$ cat src/rtl/rd_expect_pipe.sv
// rtl/rd_expect_pipe.sv - valid+address delay line that lines up issued read addresses with returning rd_data
module rd_expect_pipe #(
  parameter int ADDR_W = 10,
  parameter int RD_LAT = 2
) (
  input  logic              clk,
  input  logic              rst,
  input  logic              flush,
  input  logic              push,
  input  logic [ADDR_W-1:0] push_addr,
  output logic              out_valid,
  output logic [ADDR_W-1:0] out_addr,
  output logic              pending
);

  logic [RD_LAT-1:0] vld;
  logic [ADDR_W-1:0] adr [RD_LAT];

  always_ff @(posedge clk or negedge rst) begin
    if (!rst) begin
      vld <= '0;
      for (int i = 0; i < RD_LAT; i++) adr[i] <= '0;
    end else if (flush) begin
      vld <= '0;
    end else begin
      vld[0] <= push;
      adr[0] <= push_addr;
      for (int i = 1; i < RD_LAT; i++) begin
        vld[i] <= vld[i-1];
        adr[i] <= adr[i-1];
      end
    end
  end

  assign out_valid = vld[RD_LAT-1];
  assign out_addr  = adr[RD_LAT-1];

  // Entries still in flight once the current output has been consumed.
  always_comb begin
    pending = 1'b0;
    for (int i = 0; i < RD_LAT - 1; i++) pending = pending | vld[i];
  end

endmodule

$ cat config.mk
export PLATFORM = ihp-sg13g2
export DESIGN_NAME = rd_expect_pipe
export DESIGN_NICKNAME = d
export VERILOG_FILES = /design/src/rtl/rd_expect_pipe.sv
export SDC_FILE = /design/constraint.sdc
export NUM_CORES = 1
export LEC_CHECK = 0
export BUFFER_PORTS_ARGS = -buffer_cell sg13g2_buf_2
export CAP_MARGIN = 20
export CORE_UTILIZATION = 31
export CTS_CLUSTER_SIZE = 8
export DETAILED_ROUTE_END_ITERATION = 8
export PLACE_DENSITY_LB_ADDON = 0.05
export SKIP_LAST_GASP = 1
export SLEW_MARGIN = 20
export SYNTH_ARGS = -nofsm -noshare
export SYNTH_HDL_FRONTEND = slang
export SYNTH_SLANG_ARGS = --single-unit
$ cat constraint.sdc
create_clock -name clk -period 1.03 [get_ports clk]
set_input_delay 0.103 -clock clk [delete_from_list [all_inputs] [get_ports clk]]
set_output_delay 0.103 -clock clk [all_outputs]
set_load 0.005 [all_outputs]
* Word-level counts from Yosys, hierarchy flattened
Cells that the tools add are included.
Widths: inputs -> output; s select.
** Word-level totals
- Bits in registers :: 22
- Input port bits :: 14
- Output and inout port bits :: 12
- Logic and storage cells :: 4
** Operators by class
- Mux-type cells :: 1
** Operator list (number)
- $mux 2 :: 1

* Depth between registers and ports, before layout
Gate-level depths: netlist (run 1).
- Word-level depth :: 1
- Gate-level depth with buffers :: 2
- Depth with buffers taken out :: 1

* Least setup slack after synthesis (run 1)
Ideal clock, no wire load.
- Path kind :: in2reg
- From :: in flush
- To :: reg adr[10] (netlist name)
- Setup time :: 0.122 ns
- Arrival :: 0.303 ns
- Data required time :: 0.908 ns
- Path slack :: 0.606 ns
- Cell stages on the path :: 2
- Buffers on the path :: 1
- Path through :: buf_16 mux2_1
** RTL lines
- from (decl) :: line 8 : input logic flush,
- to (signal, indexed assignment) :: line 30 : adr[i] <= adr[i-1];
- to (decl) :: line 17 : logic [ADDR_W-1:0] adr [RD_LAT];
No word-level cell between the ends.

* Worst setup path after layout (run 1)
- From :: reg adr (netlist bit out_addr[8])
- To :: out out_addr[8]
** RTL lines
- to (decl) :: line 12 : output logic [ADDR_W-1:0] out_addr,
No word-level cell between the ends.

==> impl_metrics.tcl, run 1 <==
set metrics [dict create \
    hold_buffers 0 \
    min_to "vld[0]$_DFF_PN0_" \
    synth.net_count 70 \
    diodes 0 \
    tns_ps 0 \
    ctsResizeCount 0 \
    synth_top_area_share_pct 66.3 \
    finClkSkew_ps 2.86 \
    critical_path.startpoint "out_addr[8]$_DFFE_PN0N_" \
    place_hpwl_um 1830 \
    routedLengthmetal2_um 1090 \
    synth.ff_latch_count 22 \
    reg2reg_slack_ps 600 \
    cts_root_buf "buf_4" \
    fmax_mhz 1760 \
    crit_arrival_ps 470 \
    cp_slowest_stage_delay_ps 190 \
    postCtsSetupRepairBufs 0 \
    rsz0062_at_grt "no" \
    r2r_end "out_addr[9]$_DFFE_PN0N_" \
    synthTopCellsByCount "dfrbpq_1, mux2_1, buf_1" \
    nNetsFinal 95 \
    drive_gt1_share_pct 42.0 \
    crit_family "flip-flops" \
    dp_cells 74 \
    layout.cells.non_filler 81 \
    metal4_length_um 0 \
    routabilityCongestion 0.493 \
    worstSetupPathType "flop to output pin" \
    grt_pass1_wl_um 3540 \
    io_pins 26 \
    yosysMostFrequentCell "dfrbpq_1" \
    grt.total_usage_pct 3.13 \
    grt_antenna_before_repair 0 \
    clk_path_buf_depth 2 \
    finalSetupViolCount 0 \
    placementRows 18 \
    synth_area_leaders "dfrbpq_1, mux2_1, buf_16, buf_1, mux2_2" \
    cp_slowest_cell "dfrbpq_1" \
    initial_core_util_pct 33.2 \
    synth_area_um2 1630 \
    hold_path.class "primary input to flop" \
    run_status "complete, no violations" \
    post-route-period-util_pct 55.2 \
    ys_seq_area_share_pct 66.3 \
    worst_pin_slew_ps 235 \
    path_cells "buf_2" \
    vias_per_cell 5.47 \
    port_buffers 25 \
    die_h_um 107 \
    area_growth_pct 11.5 \
    clk_latency_ps 190 \
    end_kind "output pin" \
    ys_types 6 \
    synthCells 56 \
    dieArea_um2 11500 \
    cts_tree "built" \
    crit_buf_inv 1 \
    drv_fanout 0 \
    cp_max_fo 2 \
    hold-path-cell-count 2 \
    drc 0 \
    gr-total-overflow 0 \
    drv_cap 0 \
    synth_top_cell_by_area "dfrbpq_1" \
    min-delay-start "push" \
    totalWireLength_um 2350 \
    numCtsBuffers 5 \
    yosys_warnings 1 \
    grt_max_degree 9 \
    layout_min_cycle_time_ps 569 \
    num_vias 443 \
    hold_viol 0 \
    cellLeakagePower_nw 202 \
    slew_viol_final 0 \
    slew_headroom_pct 90.6 \
    r2r-start "adr[19]$_DFFE_PN0N_" \
    core_area_um2 4900 \
    cp.required_ps 930 \
    nWellTaps 0 \
    drt-initial-drc-count 14 \
    ant_nets 0 \
    htreeDepth 2 \
    cts.clk_slew.worst_paths_ps 40 \
    synthFlopType "dfrbpq_1" \
    worstSetupStartpointType "flop" \
    fin_util_pct 37.0 \
    ir_worst_vdd_v 0.00267 \
    clock-sinks 22 \
    chipWidth_um 107 \
    avgSynthCellArea_um2 29.0 \
    wl_metal3_um 1260 \
    dr.pass1.iters 2 \
    wl_per_cell_um 29.1 \
    grt_pass1_vias 544 \
    r2r_cells 1 \
    powerDensity_nw_per_um2 998 \
]
-- registers in the layout, indices dropped and copies added, names as in the netlist --
register / count
adr: 10
out_addr: 10
vld: 2
-- per-stage QoR --
stage | hold WS [ps] | power, mW | setup WS [ps] | area [µm²]
global route | 54.5 | 1.88 | 416 | 1810
CTS | 63.7 | 1.82 | 448 | 1810
finish | 65.0 | 1.81 | 461 | 1810
global placement | 258 | 1.45 | 315 | 1730
detailed placement | 265 | 1.45 | 315 | 1730
floorplan | 192 | 1.39 | 606 | 1630
-- area by class of cell --
cell class / count / area, µm²
fill: 313 / 3090
clock buffer: 5 / 72.6
multi-input combinational: 22 / 385
sequential: 22 / 1080
timing repair buffer: 30 / 267
clock inverter: 2 / 10.9
-- worst max path at each step --
stage,cells past startpoint,endpoint
4_1_cts,1,out_addr[8]
6_report,1,out_addr[8]
3_5_place_dp,3,adr[11]$_DFFE_PN0N_
3_3_place_gp,3,adr[17]$_DFFE_PN0N_
2_1_floorplan,2,adr[10]$_DFFE_PN0N_
5_1_grt,1,out_addr[7]
-- metal layers --
metal | GRT usage (%) | share of wire [%] | vias up
Metal4 | 0 | 0 | 0
Metal1 | - | - | 247
Metal5 | 0 | 0 | -
Metal2 | 6.52 | 46 | 196
Metal3 | 6.04 | 54 | 0
-- report_power, final --
group / switching, mW / internal (mW)
Sequential: 0.0294 / 1.25
Combinational: 0.0505 / 0.102
Clock: 0.191 / 0.185
Total: 0.271 / 1.54
-- layout by cell type, fill, tap and decap left out --
cell,Yosys,layout
mux2_1,18,18
buf_4,0,5
mux2_2,2,2
dfrbpq_1,22,22
nor2b_1,2,2
buf_2,0,27
inv_1,0,2
buf_1,10,3
-- cells by family after synthesis --
kind of cell | Yosys count | synth area share, %
buf+inv | 12 | 10.0
flops | 22 | 66.3
mux | 20 | 22.5
simple gates | 2 | 1.12
Power figures use the tool's default switching activity.
==> run 2: changes to the inputs <==
clock period = 0.8 ns   (was 1.03 ns; I/O delays follow)
==> impl_metrics.tcl, run 2 (synthesis gave the netlist of run 1 again) <==
set metrics [dict create \
    layout_common_cells "buf_2, dfrbpq_1, mux2_1, buf_4, buf_1" \
    finClkSkew_ps 0.523 \
    htreeDepth 2 \
    wl_per_cell_um 29.3 \
    stdcell_area_um2 1820 \
    chipWidth_um 107 \
    min-delay-start "push" \
    whs_ps 41.0 \
    grt.total_usage_pct 3.27 \
    cts_tree "built" \
    ir_worst_vdd_v 0.00634 \
    setup_slack_ps 252 \
    clock-sinks 22 \
    drv_cap 0 \
    nWellTaps 0 \
    tns_ps 0 \
    place_hpwl_um 1840 \
    hold_buffers 0 \
    dpl_cell_area_um2 1740 \
    finalSetupViolCount 0 \
    cellLeakagePower_nw 204 \
    core_area_um2 4900 \
    io_pins 26 \
    initial_core_util_pct 33.2 \
    crit_family "flip-flops" \
    cts_root_buf "buf_4" \
    hold-path-cell-count 2 \
    die_h_um 107 \
    powerDensity_nw_per_um2 1280 \
    cp_slowest_cell "dfrbpq_1" \
    drc 0 \
    end_kind "output pin" \
    dieArea_um2 11500 \
    clk_path_buf_depth 2 \
    crit_buf_inv 1 \
    fmax_mhz 1820 \
    layout_min_cycle_time_ps 548 \
    cp_max_fo 2 \
    cts.clk_slew.worst_paths_ps 40 \
    cp.required_ps 720 \
    totalWireLength_um 2400 \
    r2r_end "adr[19]$_DFFE_PN0N_" \
    cp_slowest_stage_delay_ps 200 \
    slew_viol_final 0 \
    r2r-start "adr[19]$_DFFE_PN0N_" \
    nNetsFinal 96 \
    drv_fanout 0 \
    postCtsSetupRepairBufs 0 \
    ant_nets 0 \
    drt-initial-drc-count 26 \
    post-route-period-util_pct 68.6 \
    worst_pin_slew_ps 200 \
    total_power_mw 2.32 \
    grt_pass1_wl_um 3690 \
    pre_cts_ws_ps 84.7 \
    min_to "vld[0]$_DFF_PN0_" \
    crit_arrival_ps 470 \
    drive_gt1_share_pct 41.5 \
    vias_per_cell 5.44 \
    routabilityCongestion 0.495 \
    reg2reg_slack_ps 370 \
    path_cells "buf_2" \
    clk_latency_ps 190 \
    grt_pass1_vias 525 \
    final_common_cell "buf_2" \
    dr.pass1.iters 2 \
    worstSetupStartpointType "flop" \
    diodes 0 \
    r2r_cells 1 \
    port_buffers 25 \
    ctsResizeCount 0 \
    area_growth_pct 11.9 \
    numCtsBuffers 5 \
    gr-total-overflow 0 \
    hold_viol 0 \
    grt_antenna_before_repair 0 \
    slew_headroom_pct 92.0 \
    grt_max_degree 9 \
    rsz0062_at_grt "no" \
    hold_path.class "primary input to flop" \
    num_vias 446 \
    worstSetupPathType "flop to output pin" \
    placementRows 18 \
    run_status "complete, no violations" \
]
-- run 2: routing by layer --
| metal | share of wire (%) | global-route usage (%) | wire [µm] |
|---|---|---|---|
| Metal5 | 0 | 0 | 0 |
| Metal3 | 54 | 6.00 | 1290 |
| Metal4 | 0 | 0 | 0 |
| Metal2 | 46 | 7.20 | 1110 |
-- run 2: worst max path at each step --
stage	to	start	slack [ps]	depth (start not counted)
2_1_floorplan	adr[10]$_DFFE_PN0N_	flush	400	2
3_3_place_gp	adr[19]$_DFFE_PN0N_	flush	90	3
3_5_place_dp	adr[19]$_DFFE_PN0N_	flush	80	3
4_1_cts	out_addr[5]	out_addr[5]$_DFFE_PN0N_	240	1
5_1_grt	out_addr[7]	out_addr[7]$_DFFE_PN0N_	200	1
6_report	out_addr[5]	out_addr[5]$_DFFE_PN0N_	250	1
-- run 2: layout make-up --
| type | instances | area, µm² |
|---|---|---|
| fillers | 303 | 3080 |
| flip-flops and latches | 22 | 1080 |
| multi-input cells | 22 | 385 |
| repair buffers | 31 | 274 |
| clock buffers | 5 | 72.6 |
| clock inverters | 2 | 10.9 |
-- run 2: report_power, final --
group | switching (mW) | internal (mW)
Clock | 0.236 | 0.238
Combinational | 0.0658 | 0.132
Sequential | 0.0402 | 1.61
-- run 2: through the flow --
stage / utilization (%) / instances
final: 37.1 / 82
after global routing: 37.1 / 82
after CTS: 37.1 / 82
after floorplan: - / 56
after global placement: 35.4 / 75
after detailed placement: 35.4 / 75
